## src/rtl/instr_loader_pkg.sv

```systemverilog
// Shared definitions for the program loader: FSM encoding, HALT constant and
// word/byte geometry helpers.
package instr_loader_pkg;

    typedef enum logic [1:0] {
        ST_IDLE  = 2'b00,
        ST_RECV  = 2'b01,
        ST_WRITE = 2'b10,
        ST_DONE  = 2'b11
    } loader_state_t;

    // Same value the MIPS control decode treats as HALT.
    localparam logic [31:0] HALT_WORD_DEFAULT = 32'hFFFF_FFFF;

    localparam int DEFAULT_LEN    = 32;
    localparam int BYTES_PER_WORD = DEFAULT_LEN / 8;

    function automatic int bytes_per_word(input int len);
        return len / 8;
    endfunction

endpackage

```

## src/rtl/instr_loader_byte_assembler.sv

```systemverilog
// Shifts received bytes into a LEN-bit word, first byte ending up as the MSB,
// and flags the cycle in which the last byte of a word is taken.
module instr_loader_byte_assembler
    import instr_loader_pkg::*;
#(
    parameter int LEN = 32
) (
    input  logic           i_clk,
    input  logic           i_clear,
    input  logic           i_valid,
    input  logic [7:0]     i_byte,
    output logic [LEN-1:0] o_word,
    output logic           o_word_ready
);

    localparam int BPW = bytes_per_word(LEN);
    localparam int CW  = (BPW > 1) ? $clog2(BPW) : 1;
    localparam logic [CW-1:0] LAST_BYTE = CW'(BPW - 1);

    logic [LEN-1:0] r_shift;
    logic [CW-1:0]  r_count;
    logic [LEN-1:0] w_next_shift;
    logic           w_last;

    assign w_next_shift = (r_shift << 8) | LEN'(i_byte);
    assign w_last       = (r_count == LAST_BYTE);

    always_ff @(posedge i_clk) begin
        if (i_clear) begin
            r_shift <= '0;
            r_count <= '0;
        end else if (i_valid) begin
            r_shift <= w_next_shift;
            r_count <= w_last ? '0 : r_count + 1'b1;
        end
    end

    // The completed word is presented combinationally so the parent can
    // register it on the same edge that samples the final byte.
    assign o_word       = w_next_shift;
    assign o_word_ready = i_valid && w_last;

endmodule

```

## src/rtl/instr_loader.sv

```systemverilog
// Loads a program received byte-wise over UART into instruction memory,
// stopping on HALT or when memory is full.
module instr_loader
    import instr_loader_pkg::*;
#(
    parameter int              LEN            = 32,
    parameter int              CANT_MEM_INSTR = 64,
    parameter logic [LEN-1:0]  HALT_WORD      = LEN'(HALT_WORD_DEFAULT)
) (
    input  logic                              i_clk,
    input  logic                              i_rst,
    input  logic                              i_start,
    input  logic [7:0]                        i_rx_data,
    input  logic                              i_rx_done,
    output logic                              o_wr_en,
    output logic [$clog2(CANT_MEM_INSTR)-1:0] o_addr,
    output logic [LEN-1:0]                    o_data,
    output logic                              o_busy,
    output logic                              o_done,
    output logic                              o_overflow
);

    localparam int AW = $clog2(CANT_MEM_INSTR);
    localparam logic [AW-1:0] LAST_ADDR = AW'(CANT_MEM_INSTR - 1);

    loader_state_t  r_state;
    loader_state_t  w_next_state;
    logic [AW-1:0]  r_addr;
    logic [LEN-1:0] r_data;
    logic           r_busy;
    logic           r_overflow;

    logic           w_arm;
    logic           w_is_halt;
    logic           w_write_continue;
    logic           w_byte_accept;
    logic           w_clear;
    logic [LEN-1:0] w_word;
    logic           w_word_ready;

    assign w_arm            = i_start && ((r_state == ST_IDLE) || (r_state == ST_DONE));
    assign w_is_halt        = (r_data == HALT_WORD);
    assign w_write_continue = !w_is_halt && (r_addr != LAST_ADDR);
    // A byte during WRITE starts the next word unless loading ends here.
    assign w_byte_accept    = i_rx_done &&
                              ((r_state == ST_RECV) ||
                               ((r_state == ST_WRITE) && w_write_continue));
    assign w_clear          = i_rst || w_arm;

    instr_loader_byte_assembler #(
        .LEN (LEN)
    ) u_assembler (
        .i_clk        (i_clk),
        .i_clear      (w_clear),
        .i_valid      (w_byte_accept),
        .i_byte       (i_rx_data),
        .o_word       (w_word),
        .o_word_ready (w_word_ready)
    );

    always_ff @(posedge i_clk) begin
        if (i_rst) begin
            r_state <= ST_IDLE;
        end else begin
            r_state <= w_next_state;
        end
    end

    always_comb begin
        w_next_state = r_state;
        case (r_state)
            ST_IDLE:  if (i_start) w_next_state = ST_RECV;
            ST_RECV:  if (w_word_ready) w_next_state = ST_WRITE;
            ST_WRITE: w_next_state = w_write_continue ? ST_RECV : ST_DONE;
            ST_DONE:  if (i_start) w_next_state = ST_RECV;
            default:  w_next_state = ST_IDLE;
        endcase
    end

    always_comb begin
        o_wr_en = (r_state == ST_WRITE);
        o_done  = (r_state == ST_DONE);
    end

    // Address advances only after the full check, so it never wraps.
    always_ff @(posedge i_clk) begin
        if (i_rst) begin
            r_addr     <= '0;
            r_data     <= '0;
            r_busy     <= 1'b0;
            r_overflow <= 1'b0;
        end else begin
            r_busy <= (w_next_state == ST_RECV) || (w_next_state == ST_WRITE);
            if (w_arm) begin
                r_addr     <= '0;
                r_overflow <= 1'b0;
            end
            if ((r_state == ST_RECV) && w_word_ready) begin
                r_data <= w_word;
            end
            if (r_state == ST_WRITE) begin
                if (w_write_continue) begin
                    r_addr <= r_addr + 1'b1;
                end else if (!w_is_halt) begin
                    r_overflow <= 1'b1;
                end
            end
        end
    end

    assign o_addr     = r_addr;
    assign o_data     = r_data;
    assign o_busy     = r_busy;
    assign o_overflow = r_overflow;

endmodule

```

## config.mk

```make
export PLATFORM = ihp-sg13g2
export DESIGN_NAME = instr_loader
export DESIGN_NICKNAME = d
export VERILOG_FILES = /design/src/rtl/instr_loader_pkg.sv /design/src/rtl/instr_loader_byte_assembler.sv /design/src/rtl/instr_loader.sv
export SDC_FILE = /design/constraint.sdc
export NUM_CORES = 1
export LEC_CHECK = 0
export BUFFER_PORTS_ARGS = -buffer_cell sg13g2_buf_2
export CORE_AREA = 24 24 102 181
export CTS_CLUSTER_DIAMETER = 100
export CTS_CLUSTER_SIZE = 6
export DETAILED_ROUTE_END_ITERATION = 8
export DIE_AREA = 0 0 126 205
export PLACE_DENSITY = 0.72
export SETUP_SLACK_MARGIN = 0.05
export SLEW_MARGIN = 10
export SYNTH_ARGS = -nofsm -noshare
export SYNTH_HDL_FRONTEND = slang
export SYNTH_SLANG_ARGS = --single-unit
```

## constraint.sdc

```tcl
create_clock -name i_clk -period 1.8 [get_ports i_clk]
set_input_delay 0 -clock i_clk [delete_from_list [all_inputs] [get_ports i_clk]]
set_output_delay 0 -clock i_clk [all_outputs]
set_load 0.1 [all_outputs]
```

## ihp-sg13g2_excerpts/config.mk

```make
# Some lines of ihp-sg13g2/config.mk
# The design's config.mk overrides what is set with ?=.
export DONT_USE_CELLS += \
sg13g2_lgcp_1 \
sg13g2_sighold \
sg13g2_slgcp_1 \
sg13g2_dfrbp_2
export MIN_ROUTING_LAYER    ?= Metal2
export MAX_ROUTING_LAYER    ?= Metal5
```

## ihp-sg13g2_excerpts/tech.lef

```lef
# Some lines of ihp-sg13g2/lef/sg13g2_tech.lef
LAYER Metal2
  TYPE ROUTING ;
  DIRECTION VERTICAL ;
  PITCH 0.48 ;
  WIDTH 0.20 ;
END Metal2
LAYER Metal3
  TYPE ROUTING ;
  DIRECTION HORIZONTAL ;
  PITCH 0.42 ;
  WIDTH 0.20 ;
END Metal3
LAYER Metal4
  TYPE ROUTING ;
  DIRECTION VERTICAL ;
  PITCH 0.48 ;
  WIDTH 0.20 ;
END Metal4
LAYER Metal5
  TYPE ROUTING ;
  DIRECTION HORIZONTAL ;
  PITCH 0.42 ;
  WIDTH 0.20 ;
END Metal5
# Some lines of ihp-sg13g2/lef/sg13g2_stdcell.lef
SITE CoreSite
  CLASS CORE ;
  SIZE 0.48 BY 3.78 ;
END CoreSite
```

## ihp-sg13g2_excerpts/setRC.tcl

```tcl
# Some lines of ihp-sg13g2/setRC.tcl
# kohm/um and pF/um, for estimates until the routed wires are extracted.
set_layer_rc -layer Metal2 -resistance 2.53519E-03 -capacitance 1.69121E-04
set_layer_rc -layer Metal3 -resistance 1.54329E-03 -capacitance 1.82832E-04
set_layer_rc -layer Metal4 -resistance 6.31424E-04 -capacitance 1.66454E-04
set_layer_rc -layer Metal5 -resistance 6.84051E-04 -capacitance 8.57431E-05
set_wire_rc -signal -resistance 2.07259E-03 -capacitance 1.73072E-04
set_wire_rc -clock -resistance 2.48603E-03 -capacitance 1.44812E-04
```

## ihp-sg13g2_excerpts/cells.lib

```liberty
/* Excerpt of the cell library that the flow read, with its values unchanged. It holds, for a
   selection of cell families, the type with the most instances after synthesis (run 1). It also
   covers part of the worst setup path after synthesis (run 1). Some of that path's arcs have their
   delay table, in full. Of an arc's conditions, only those that set its delay on the path are kept.
   Further tables are examples, with their first few index points only. Other cells, attributes and
   tables are omitted. */
/* ihp-sg13g2/lib/sg13g2_stdcell_typ_1p20V_25C.lib */
library (sg13g2_stdcell_typ_1p20V_25C) {
  delay_model : table_lookup;
  capacitive_load_unit (1,pf);
  leakage_power_unit : "1pW";
  time_unit : "1ns";
  voltage_unit : "1V";
  nom_temperature : 25;
  nom_voltage : 1.2;
  operating_conditions (sg13g2_stdcell_typ_1p20V_25C) {
    process : 1;
    temperature : 25;
    voltage : 1.2;
  }
  lu_table_template (TIMING_DELAY_7x7ds1) {
    variable_1 : input_net_transition;
    variable_2 : total_output_net_capacitance;
  }
  power_lut_template (passive_POWER_7x1ds1) {
    variable_1 : input_transition_time;
  }
  cell (sg13g2_a21oi_1) {
    area : 9.072;
    cell_leakage_power : 114.477;
    pin (Y) {
      direction : "output";
      function : "!((A1*A2)+B1)";
    }
    pin (A1) {
      direction : "input";
      capacitance : 0.00301392;
    }
    pin (A2) {
      direction : "input";
      capacitance : 0.00304949;
    }
    pin (B1) {
      direction : "input";
      capacitance : 0.00287829;
    }
  }
  cell (sg13g2_and2_1) {
    area : 9.072;
    cell_leakage_power : 137.61;
    pin (X) {
      direction : "output";
      function : "(A*B)";
    }
    pin (A) {
      direction : "input";
      capacitance : 0.00254256;
    }
    pin (B) {
      direction : "input";
      capacitance : 0.00253612;
    }
  }
  cell (sg13g2_buf_4) {
    area : 14.5152;
    pin (X) {
      direction : "output";
      function : "A";
      timing () {
        related_pin : "A";
        timing_sense : positive_unate;
        timing_type : combinational;
        cell_fall (TIMING_DELAY_7x7ds1) {
          index_1 ("0.0186, 0.0966, 0.174, 0.3294, 0.6408, 1.263, 2.5074");
          index_2 ("0.001, 0.0936, 0.156, 0.2592, 0.432, 0.72, 1.2");
          values ( \
            "0.0624446, 0.126646, 0.162059, 0.219971, 0.3164, 0.47678, 0.744084", \
            "0.0998451, 0.165055, 0.200625, 0.258456, 0.354944, 0.515315, 0.782426", \
            "0.124525, 0.191821, 0.227359, 0.285247, 0.381483, 0.541902, 0.809068", \
            "0.159644, 0.231784, 0.267445, 0.325087, 0.421314, 0.581694, 0.848629", \
            "0.206049, 0.287523, 0.324136, 0.381138, 0.476863, 0.636349, 0.903047", \
            "0.260422, 0.356317, 0.393672, 0.451581, 0.546171, 0.704788, 0.970741", \
            "0.316414, 0.433542, 0.476436, 0.536923, 0.632485, 0.792146, 1.05667" \
          );
        }
      }
    }
    pin (A) {
      direction : "input";
      capacitance : 0.00370215;
    }
  }
  cell (sg13g2_dfrbpq_1) {
    area : 48.9888;
    cell_leakage_power : 510.516;
    pin (Q) {
      direction : "output";
      function : "IQ";
    }
    pin (CLK) {
      direction : "input";
      capacitance : 0.00276968;
      internal_power () {
        rise_power (passive_POWER_7x1ds1) {
          index_1 ("0.0186, 0.0966, 0.174");
          values ( \
            "0.0110468, 0.0106605, 0.0106869" \
          );
        }
      }
    }
    pin (D) {
      direction : "input";
      capacitance : 0.00141962;
    }
    pin (RESET_B) {
      direction : "input";
      capacitance : 0.00508666;
    }
    ff (IQ,IQN) {
      clear : "RESET_B'";
      clocked_on : "CLK";
      next_state : "D";
    }
  }
  cell (sg13g2_mux2_1) {
    area : 18.144;
    cell_leakage_power : 246.339;
    pin (X) {
      direction : "output";
      function : "(!S*A0)+(S*A1)";
      timing () {
        related_pin : "S";
        timing_sense : negative_unate;
        timing_type : combinational;
        when : "(A0 * !A1)";
        cell_fall (TIMING_DELAY_7x7ds1) {
          index_1 ("0.0186, 0.0966, 0.174, 0.3294, 0.6408, 1.263, 2.5074");
          index_2 ("0.001, 0.0234, 0.039, 0.0648, 0.108, 0.18, 0.3");
          values ( \
            "0.138607, 0.204684, 0.240811, 0.299048, 0.395457, 0.555442, 0.821987", \
            "0.171992, 0.237997, 0.274246, 0.332492, 0.428918, 0.58914, 0.855724", \
            "0.193266, 0.259153, 0.295551, 0.353757, 0.450214, 0.610351, 0.876965", \
            "0.223782, 0.289763, 0.326061, 0.384371, 0.480781, 0.640974, 0.90745", \
            "0.268417, 0.334422, 0.370815, 0.429111, 0.525507, 0.685743, 0.952196", \
            "0.330238, 0.396961, 0.433315, 0.491585, 0.588106, 0.748273, 1.01484", \
            "0.412935, 0.481315, 0.517845, 0.576458, 0.672935, 0.833431, 1.0999" \
          );
        }
      }
    }
    pin (A0) {
      direction : "input";
      capacitance : 0.00278055;
    }
    pin (A1) {
      direction : "input";
      capacitance : 0.00288461;
    }
    pin (S) {
      direction : "input";
      capacitance : 0.00505031;
    }
  }
  cell (sg13g2_nand2_1) {
    area : 7.2576;
    cell_leakage_power : 81.2456;
    pin (Y) {
      direction : "output";
      function : "!(A*B)";
    }
    pin (A) {
      direction : "input";
      capacitance : 0.00288593;
    }
    pin (B) {
      direction : "input";
      capacitance : 0.00297812;
    }
  }
  cell (sg13g2_nor4_2) {
    area : 21.7728;
    pin (Y) {
      direction : "output";
      function : "!(A+B+C+D)";
      timing () {
        related_pin : "A";
        timing_sense : negative_unate;
        timing_type : combinational;
        cell_rise (TIMING_DELAY_7x7ds1) {
          index_1 ("0.0186, 0.0966, 0.174, 0.3294, 0.6408, 1.263, 2.5074");
          index_2 ("0.001, 0.0468, 0.078, 0.1296, 0.216, 0.36, 0.6");
          values ( \
            "0.111204, 0.386114, 0.570494, 0.875226, 1.38517, 2.23498, 3.65122", \
            "0.13666, 0.41212, 0.597162, 0.9026, 1.41326, 2.26325, 3.67965", \
            "0.153314, 0.431654, 0.616906, 0.92241, 1.43355, 2.28362, 3.69974", \
            "0.175937, 0.465974, 0.651832, 0.95763, 1.47227, 2.31937, 3.73643", \
            "0.202236, 0.523651, 0.715443, 1.02435, 1.53574, 2.3867, 3.80406", \
            "0.226634, 0.61119, 0.819002, 1.14323, 1.66535, 2.51877, 3.93516", \
            "0.251214, 0.738489, 0.981652, 1.3404, 1.89618, 2.77534, 4.20275" \
          );
        }
      }
    }
    pin (A) {
      direction : "input";
      capacitance : 0.00575888;
    }
    pin (B) {
      direction : "input";
      capacitance : 0.00571716;
    }
    pin (C) {
      direction : "input";
      capacitance : 0.00567206;
    }
    pin (D) {
      direction : "input";
      capacitance : 0.00553397;
    }
  }
}
```

Cells and area after synthesis (run 1), for the excerpt's cell types.
Instances and area: nand2_1 (count 69, area of all instances 500.8 um^2); dfrbpq_1 (count 68, area of all instances 3331.2 um^2); a21oi_1 (count 40, area of all instances 362.9 um^2); and2_1 (count 40, area of all instances 362.9 um^2); mux2_1 (count 22, area of all instances 399.2 um^2); nor4_2 (count 2, area of all instances 43.5 um^2); buf_4 (count 1, area of all instances 14.5 um^2); types not in the excerpt (18) (count 66, area of all instances 762.0 um^2); all cells (count 308, area of all instances 5777.0 um^2).

Worst setup path after synthesis (run 1), arc by arc. No wires, ideal clock.

Path kind: register -> register. Clock arrival at the launching flip-flop: 0.0000 ns.

Arc by arc: dfrbpq_1 (timing arc CLK to Q, transitions rise to rise, slew at the input 0.0000 ns, fanout 3, load capacitance 0.1060 pF, cell delay 0.4418 ns, output arrival 0.4418 ns); nand4_1 (timing arc D to Y, transitions rise to fall, slew at the input 0.4344 ns, fanout 1, load capacitance 0.0058 pF, cell delay 0.2102 ns, output arrival 0.6520 ns); nor4_2 (timing arc A to Y, transitions fall to rise, slew at the input 0.1616 ns, fanout 3, load capacitance 0.0092 pF, cell delay 0.2004 ns, output arrival 0.8524 ns); a221oi_1 (timing arc A2 to Y, transitions rise to fall, slew at the input 0.1530 ns, fanout 1, load capacitance 0.0036 pF, cell delay 0.1183 ns, output arrival 0.9707 ns); buf_4 (timing arc A to X, transitions fall to fall, slew at the input 0.1184 ns, fanout 10, load capacitance 0.0287 pF, cell delay 0.1265 ns, output arrival 1.0972 ns); o21ai_1 (timing arc A2 to Y, transitions fall to rise, slew at the input 0.0397 ns, fanout 1, load capacitance 0.0087 pF, cell delay 0.1214 ns, output arrival 1.2185 ns); buf_8 (timing arc A to X, transitions rise to rise, slew at the input 0.1233 ns, fanout 7, load capacitance 0.0601 pF, cell delay 0.1259 ns, output arrival 1.3444 ns); buf_16 (timing arc A to X, transitions rise to rise, slew at the input 0.0469 ns, fanout 10, load capacitance 0.0510 pF, cell delay 0.0796 ns, output arrival 1.4240 ns); mux2_1 (timing arc S to X, transitions rise to fall, slew at the input 0.0278 ns, fanout 1, load capacitance 0.0014 pF, cell delay 0.1438 ns, output arrival 1.5678 ns).

Arrival: 1.5678 ns. Required time: 1.6783 ns. Setup slack: 0.1105 ns.

==> flow_summary.toml, run 1 <==
[clock_network]
clk_latency_ns = 0.29
clkTransAtPathRegs_ns = 0.03
clockBufferDepth = 2
cts_root_buf = "buf_8"
cts_resized = 0
cts-htree-levels = 4
cts_tree = "done"
numCtsBuffers = 17
cts.sinks = 68

[min_path]
min_path_type = "in2reg"
hp-start = "i_rx_done"

[timing]
drv_fanout = 1
max_freq_ghz = 0.602
tightest_slew_ns = 0.401
hold_viol_final = 0
fin_crit_ns = 1.66
maxSlewHeadroom = 0.840
rsz0062_at_grt = "no"
fin_skew_ns = 0.00814
slew_viol_final = 0
setup_tns_ns = 0
setup_viol = 0
whs_ns = 0.0802
period_share = 0.923

[synth]
synthXorXnorAreaFrac = 0.00503
syn_area_um2 = 5780
synth_top_area_share = 0.577
synthTopCellsByCount = "nand2_1, dfrbpq_1, a21oi_1, and2_1, mux2_1"
synth_warnings = 1
synth_top_area_cell = "dfrbpq_1"
synthMuxAreaShare = 0.0864
yosysSeqAreaShare = 0.577
dominantRegCellSynth = "dfrbpq_1"
synth-simple-area-share = 0.212
synth_most_common_cell = "nand2_1"
synth_area_leaders = "dfrbpq_1, nand2_1, mux2_1"
synthCells = 308
synth_compound_area_frac = 0.0741
synth_comb_area_leader = "simple AND/OR/NAND/NOR gates"
ys_seq_elements = 68
syn_avg_cell_area_um2 = 18.8
ys_types = 25

[global_route]
grt_max_degree = 17
grt_pass1_vias = 2514
grt_overflow_total = 0
antenna_found_initial = 0
grt_usage = 0.0616
grt_pass1_wl_um = 17100

[detailed_routing]
antenna_left = 0
drc = 0
dr.pass1.iters = 4
wl_per_cell_um = 22.3
routed_via_density = 5.16
vias = 2508
wl_metal2_um = 6600
drtIter0Drc = 121
routed_wl_um = 10900
wl_metal4_um = 269
dr_wl_metal3_um = 3990

[flow_run]
maxCapViolCount = 0

[run_status]
violations = "max-fanout violations"
status = "finished, violations left"

[final_layout]
drive_above_1_share = 0.160
diodes = 0
area_delta_synth_final_pct = 34.8
design_area_um2 = 7790
layout.nets = 488
fillCellCount = 578
seqCellArea_um2 = 3330
multi_input_area_um2 = 2180

[place]
place_hpwl_um = 8600
io_buffers = 53
dpl_cell_area_um2 = 6750
place_congestion = 0.524

[power_and_ir_drop]
p_leak_nw = 301
power_mw = 4.05
power.density_nw_per_um2 = 521
vdd_ir_drop_max_v = 0.00482

[die]
io_pins = 54
die-area_um2 = 25800
initial_core_util = 0.491
die_w_um = 126
die_h_um = 205
core_um2 = 11800
num_tap_cells = 0
num_rows = 40

[critical_path]
critPathMaxFanout = 8
r2r_start = "o_data[18]"
critPathKind = "reg2reg"
worst_ep_arrival_time_ns = 1.84
critical_path.startpoint_type = "register"
cp-end-kind = "register"
cp-startpoint = "o_data[18]"
worst_ep_required_time_ns = 1.98
metal layers:
metal	up-vias	track usage	part of all wire
Metal5	-	0	0
Metal4	0	0	0.025
Metal3	49	0.0830	0.37
Metal2	1079	0.174	0.61
Metal1	1380	-	-
worst max-delay path: stages (launching register included):
cell	delay, ns
dfrbpq_1	0.21
nand4_1	0.23
nor4_2	0.22
a221oi_1	0.14
buf_1	0.17
nand3b_1	0.13
a21oi_1	0.08
dlygate4sd3_1	0.37
sequential cells by signal, indices dropped and copies added (netlist names):
signal	cells
r_state	2
u_assembler.r_count	2
o_addr	6
o_overflow	1
u_assembler.r_shift	24
o_data	32
o_busy	1
worst paths after layout:
check	endpoint	slack, ns	depth (start not counted)
max	o_addr[1]	0.14	7
min	u_assembler.r_shift[8]	0.08	4
max reg2reg	o_addr[1]	0.14	7
min reg2reg	o_data[17]	0.28	2
kinds of logic after synthesis:
group	count (synthesis)
buf+inv	22
compound gates	46
flops	68
xor+xnor	2
other cells	1
simple gates	142
mux	27
per-stage QoR:
| step | util | std cells | worst slack [ns] |
|---|---|---|---|
| floorplan | - | 375 | 0.110 |
| global placement | 0.574 | 440 | 0.204 |
| detailed placement | 0.574 | 440 | 0.164 |
| CTS | 0.658 | 480 | 0.0793 |
| global route | 0.662 | 486 | 0.0396 |
| finish | 0.662 | 486 | 0.139 |
cells in the final DEF, fill, tap and decap left out:
cell type | netlist | layout
nand2_1 | 69 | 69
dfrbpq_1 | 68 | 68
tiehi | 1 | 68
buf_2 | 0 | 53
and2_1 | 40 | 40
a21oi_1 | 40 | 40
buf_1 | 16 | 37
mux2_1 | 22 | 22
buf_16 | 2 | 16
inv_1 | 2 | 14
dlygate4sd3_1 | 0 | 11
nand4_1 | 9 | 9
nor2b_1 | 7 | 7
mux2_2 | 5 | 5
nand3_1 | 4 | 4
o21ai_1 | 4 | 4
nand3b_1 | 4 | 4
nand2b_1 | 3 | 3
xnor2_1 | 2 | 2
nor4_2 | 2 | 2
a221oi_1 | 2 | 2
buf_8 | 1 | 2
and3_1 | 1 | 1
and4_1 | 1 | 1
nor3_1 | 1 | 1
nor2_1 | 1 | 1
report_power, final:
| group | switching, mW | total [mW] | internal [mW] |
|---|---|---|---|
| sequential | 0.00448 | 2.06 | 2.06 |
| clock | 0.529 | 1.88 | 1.35 |
| combinational | 0.0636 | 0.115 | 0.0516 |
| total | 0.597 | 4.05 | 3.46 |
final cells by class:
cell class	instances	area share
flip-flops and latches	68	0.428
multi-input cells	217	0.280
repair buffers	102	0.122
clock buffers	17	0.0962
tie cells	68	0.0634
clock inverters	12	0.00839
inverters	2	0.00140
repair_timing:
item | 4_1_cts | 5_1_grt
hold buffers | 11 | 0
setup buffers | 0 | 6
setup endpoints to repair | 0 | 8
hold endpoints to repair | 21 | 0
No activity file was read; power rests on OpenSTA's default activity.
==> run 2, diff against run 1 <==
--- a/config.mk
+++ b/config.mk
@@ -6,14 +6,16 @@
 export NUM_CORES = 1
 export LEC_CHECK = 0
 export BUFFER_PORTS_ARGS = -buffer_cell sg13g2_buf_2
-export CORE_AREA = 24 24 102 181
+export CORE_AREA = 24 24 103 184
 export CTS_CLUSTER_DIAMETER = 100
 export CTS_CLUSTER_SIZE = 6
 export DETAILED_ROUTE_END_ITERATION = 8
-export DIE_AREA = 0 0 126 205
+export DIE_AREA = 0 0 127 208
 export PLACE_DENSITY = 0.72
+export RECOVER_POWER = 50
 export SETUP_SLACK_MARGIN = 0.05
 export SLEW_MARGIN = 10
 export SYNTH_ARGS = -nofsm -noshare
 export SYNTH_HDL_FRONTEND = slang
+export SYNTH_HIERARCHICAL = 1
 export SYNTH_SLANG_ARGS = --single-unit
==> run 2 against run 1 <==
Effect of this change:
- the flow still finishes with violations (max-fanout violations)
- die area is 2.3% higher
- sequential share of layout area is 0.099 points higher
- non-clock buffer count is 5 higher
- hold slack better by 0.043 ns
- wire length is 9.8% higher
- power is 0.67% higher
- first-iteration DRC count is 31% higher
- design area is 1.7% higher
- synthesized area is 4.1% higher
- cell count is 6.0% higher
- combinational power hardly changed
- sequential power hardly changed
- critical path type unchanged
- largest cell class unchanged
- highest routed layer unchanged
==> flow_summary.toml, run 2 <==
[timing]
hold_viol_final = 0
fin_skew_ns = 0.00693
tightest_slew_ns = 0.454
fin_crit_ns = 1.70
whs_ns = 0.123
slew_viol_final = 0
period_share = 0.942
setup_viol = 0
max_freq_ghz = 0.590
maxSlewHeadroom = 0.819
drv_fanout = 1
rsz0062_at_grt = "yes"

[power_and_ir_drop]
p_int_mw = 3.47
power.density_nw_per_um2 = 515
p_leak_nw = 315
power_frac_seq = 0.506
swShare = 0.149
p_comb_frac = 0.028
vdd_ir_drop_max_v = 0.0161
power_mw = 4.08
power_frac_clock = 0.466
p_sw_mw = 0.608

[clock_network]
cts.sinks = 68
cts-htree-levels = 4
clk_latency_ns = 0.29
clockBufferDepth = 2
cts_tree = "done"
clkTransAtPathRegs_ns = 0.03
numCtsBuffers = 17
cts_root_buf = "buf_8"

[global_route]
busiest_layer = "Metal2"
grt_pass1_vias = 2685
grt_util_metal3 = 0.0794
antenna_found_initial = 0
gr-usage-metal4 = 0
grt_overflow_total = 0
gr-usage-metal2 = 0.194
grt_usage = 0.0648
grt_pass1_wl_um = 18100
grt_max_degree = 17

[die]
die_w_um = 127
die_h_um = 208
num_tap_cells = 0
initial_core_util = 0.493
die-area_um2 = 26400
num_rows = 41
core_um2 = 12200
io_pins = 54

[place]
placed_cells = 461
place_hpwl_um = 9260
place_congestion = 0.521
io_buffers = 53
dpl_cell_area_um2 = 6860

[synth]
synth_area_leaders = "dfrbpq_1, nand2_1, a21oi_2"
synth_most_common_cell = "nand2_1"
synthTopCellsByCount = "nand2_1, dfrbpq_1, a21oi_1"
synth_top_area_share = 0.554
synthCells = 340
synth_top_area_cell = "dfrbpq_1"
dominantRegCellSynth = "dfrbpq_1"
syn_avg_cell_area_um2 = 17.7
ys_seq_elements = 68
ys_types = 29
synth_warnings = 4
syn_area_um2 = 6020
yosysSeqAreaShare = 0.554

[detailed_routing]
routed_wl_um = 11900
routed_via_density = 5.27
antenna_left = 0
dr.pass1.iters = 4
drc = 0
wl_per_cell_um = 23.1
vias = 2712
drtIter0Drc = 159

[critical_path]
critPathKind = "reg2reg"
critPathMaxFanout = 7
path_cells = "nand4_1 > nor4_2 > a221oi_1 > o21ai_1 > inv_2 > and3_1 > nand2_2 > nand2b_2 > buf_8 > buf_1 > nand2_1 > a21oi_1"
critical_path.startpoint_type = "register"
cp-end-kind = "register"
worst_ep_arrival_time_ns = 1.86
cp_slowest_cell = "nor4_2"
worst_ep_required_time_ns = 1.96
slowest_delay_ns = 0.25

[final_layout]
diodes = 0
layout.nets = 514
area_delta_synth_final_pct = 31.6
final_cells = 515
most-common-layout-cells = "nand2_1, buf_1, tiehi"
drive_above_1_share = 0.208
final_common_cell = "nand2_1"
largest_register_ffs = 32
design_area_um2 = 7920

[run_status]
status = "finished, violations left"
violations = "max-fanout violations"

[min_path]
min_path_type = "in2reg"

[flow_run]
maxCapViolCount = 0
[run 2: changes by cell type after synthesis, sizes merged, moves of 5 or more]
cell    before  now
and2        40    4
mux2        27    1
nand2       69   95
nand2b       3   26
a21oi       40   62
buf         20   30
inv          2    8
nor2         1    7
nor2b        7    2
[run 2: timing repair]
item	CTS	global route
endpoints found under the hold margin	21	0
setup buffers	1	11
setup endpoints to repair	1	31
pin swaps	4	7
resized for setup	0	11
hold buffers	10	0
[run 2: cell type report]
class                   instances  area (um^2)
tie cells                      68          494
repair buffers                107          969
clock buffers                  20          771
flip-flops and latches         68         3400
clock inverters                12         65.3
inverters                       8         45.4
fillers                       631         4280
multi-input cells             232         2180
[run 2: per-layer routing]
metal | vias to the layer above | wire length, um
Metal5 | - | 0
Metal4 | 0 | 499
Metal3 | 77 | 4170
Metal2 | 1190 | 7260
Metal1 | 1445 | -
[run 2: path summary, 6_finish.rpt]
path / start / to / slack, ns / cells after the start
max: o_data[9] / o_data[27] / 0.10 / 12
min: i_rx_done / u_assembler/r_shift[9] / 0.12 / 6
min reg2reg: u_assembler/r_shift[22] / o_data[30] / 0.30 / 2
max reg2reg: o_data[9] / o_data[27] / 0.10 / 12
[run 2: cell families (layout without fill, tap and decap cells)]
family	count (synthesis)	after routing	share of synthesized area
buffers and inverters	38	147	0.0823
xor gates and xnor gates	3	3	0.00724
DFF	68	68	0.554
AOI/OAI and AO/OA	75	75	0.141
muxes	1	1	0.00302
other	2	68	0.00241
and+or+nand+nor	153	153	0.210
[run 2: metrics by stage]
stage | util | TNS, ns | worst slack [ns]
after global routing | 0.649 | 0 | 0.00884
after detailed placement | 0.563 | 0 | 0.0918
final | 0.649 | 0 | 0.104
after floorplan | - | -0.758 | -0.0254
after CTS | 0.645 | 0 | 0.0517
after global placement | 0.563 | 0 | 0.140
[run 2: power groups by stage]
stage	Sequential, mW	Clock (mW)	Combinational (mW)
floorplan	2.09	0	0.0961
global placement	2.08	0	0.0953
detailed placement	2.08	0	0.0962
CTS	2.07	1.93	0.110
global route	2.07	2.00	0.127
finish	2.07	1.90	0.114
[run 2: worst max-delay path, delay by kind of cell, from the launching register on]
| kind | cells | cell delay, ns |
|---|---|---|
| buffers and inverters | 3 | 0.24 |
| and+or+nand+nor | 6 | 0.73 |
| DFF | 1 | 0.20 |
| AOI/OAI and AO/OA | 3 | 0.41 |
==> run 3, diff against run 2 <==
--- a/config.mk
+++ b/config.mk
@@ -7,6 +7,7 @@
 export LEC_CHECK = 0
 export BUFFER_PORTS_ARGS = -buffer_cell sg13g2_buf_2
 export CORE_AREA = 24 24 103 184
+export CTS_BUF_LIST = sg13g2_buf_2 sg13g2_buf_4 sg13g2_buf_8
 export CTS_CLUSTER_DIAMETER = 100
 export CTS_CLUSTER_SIZE = 6
 export DETAILED_ROUTE_END_ITERATION = 8
==> run 3 against run 2 <==
Effect of this change:
- the run still ends with max-fanout violations unresolved
- design area decreased by 3.7%
- clock-buffer cell count unchanged
- global-route usage decreased by 0.15 points
- utilization decreased by 2.4 points
- highest routed layer unchanged
==> flow_summary.toml, run 3 (same netlist as run 2, synthesis figures left out) <==
[run_status]
status = "finished, violations left"
violations = "max-fanout violations"

[critical_path]
cp-end-kind = "register"
critPathMaxFanout = 8
cp_slowest_cell = "nor4_2"
path_cells = "nand4_1 > nor4_2 > a221oi_1 > o21ai_1 > inv_2 > and3_1 > nand2_2 > nand2b_2 > buf_8 > buf_1 > nand2_1 > a21oi_1"
slowest_delay_ns = 0.23
critical_path.startpoint_type = "register"
critPathKind = "reg2reg"
worst_ep_arrival_time_ns = 1.79
worst_ep_required_time_ns = 1.91

[clock_network]
clkTransAtPathRegs_ns = 0.03
cts_root_buf = "buf_8"
cts-htree-levels = 4
numCtsBuffers = 17
clockBufferDepth = 2
clk_latency_ns = 0.23
cts.sinks = 68
cts_tree = "done"

[power_and_ir_drop]
p_leak_nw = 322
power.density_nw_per_um2 = 440
vdd_ir_drop_max_v = 0.00573

[die]
io_pins = 54
die-area_um2 = 26400
die_h_um = 208
num_tap_cells = 0
initial_core_util = 0.493
die_w_um = 127
core_um2 = 12200
num_rows = 41

[timing]
setup_viol = 0
fin_crit_ns = 1.68
setup_tns_ns = 0
drv_fanout = 1
tightest_slew_ns = 0.438
maxSlewHeadroom = 0.825
hold_viol_final = 0
slew_viol_final = 0
max_freq_ghz = 0.594
rsz0062_at_grt = "yes"
whs_ns = 0.0481
period_share = 0.935
fin_skew_ns = 0.00550

[place]
place_hpwl_um = 9260
placed_cells = 461
place_congestion = 0.521
io_buffers = 53

[detailed_routing]
drc = 0
dr.pass1.iters = 4
drtIter0Drc = 196
wl_metal2_um = 7220
wl_per_cell_um = 22.8
vias = 2645
wl_metal4_um = 325
dr_wl_metal3_um = 4160
routed_via_density = 5.15
antenna_left = 0
routed_wl_um = 11700

[global_route]
grt_pass1_wl_um = 17700
antenna_found_initial = 0
grt_usage = 0.0633
grt_overflow_total = 0
grt_max_degree = 17
grt_pass1_vias = 2676

[flow_run]
maxCapViolCount = 0

[final_layout]
final_cells = 514
layout.nets = 513
area_delta_synth_final_pct = 26.8
drive_above_1_share = 0.237
diodes = 0
largest_register_ffs = 32
final_common_cell = "nand2_1"
most-common-layout-cells = "nand2_1, buf_1, tiehi"
fillCellCount = 666

[min_path]
min_path_type = "in2reg"
[run 3: cell count changes in the layout (fill, tap and decap cells not counted)]
| cell | before | now |
|---|---|---|
| buf_8 | 5 | 22 |
| nand2_1 | 94 | 90 |
| a21oi_1 | 38 | 31 |
| dlygate4sd3_1 | 10 | 9 |
| a21oi_2 | 24 | 31 |
| buf_16 | 16 | 0 |
| nand2_2 | 1 | 5 |
| buf_2 | 20 | 23 |
| buf_1 | 76 | 72 |
[run 3: report_power, final]
part | internal (mW) | switching, mW | total (mW)
clock network | 0.738 | 0.440 | 1.18
logic | 0.0437 | 0.0699 | 0.114
registers | 2.06 | 0.00453 | 2.07
[run 3: layer usage]
| layer | up-vias | share of wire | track usage |
|---|---|---|---|
| Metal1 | 1445 | - | - |
| Metal2 | 1149 | 0.62 | 0.186 |
| Metal3 | 51 | 0.36 | 0.0797 |
| Metal4 | 0 | 0.028 | 0.000534 |
| Metal5 | - | 0 | 0 |
[run 3: cell type report]
cell class | count | area (um^2) | share of cell area
Clock buffer | 20 | 428 | 0.0561
Clock inverter | 12 | 65.3 | 0.00856
Inverter | 8 | 45.4 | 0.00595
Multi-Input combinational cell | 232 | 2230 | 0.293
Sequential cell | 68 | 3400 | 0.445
Tie cell | 68 | 494 | 0.0647
Timing Repair Buffer | 106 | 969 | 0.127
[run 3: path summary, 6_finish.rpt]
| kind | cells past startpoint | to | start | slack, ns |
|---|---|---|---|---|
| max | 12 | o_data[17] | o_data[0] | 0.12 |
| min reg2reg | 2 | o_data[30] | u_assembler/r_shift[22] | 0.30 |
| min | 3 | o_busy | i_start | 0.05 |
| max reg2reg | 12 | o_data[17] | o_data[0] | 0.12 |
[run 3: repair_timing]
action / in CTS / in global routing
resized for setup: 0 / 23
hold buffers: 9 / 0
setup buffers: 0 / 12
endpoints found under the hold margin: 19 / 0
endpoints found under the setup margin: 0 / 35
[run 3: critical path, delay by kind of cell, from the launching register on]
| family | cells | cell delay (ns) |
|---|---|---|
| buf+inv | 3 | 0.26 |
| flops | 1 | 0.19 |
| simple gates | 6 | 0.76 |
| compound gates | 3 | 0.35 |
[run 3: metrics by stage]
stage	cell area [um^2]	setup WS (ns)	power (mW)	util
2_1_floorplan	6720	-0.0254	2.18	-
3_3_place_gp	6860	0.140	2.18	0.563
3_5_place_dp	6860	0.0918	2.18	0.563
4_1_cts	7500	0.0741	3.37	0.615
5_1_grt	7630	0.0128	3.45	0.625
6_report	7630	0.118	3.36	0.625
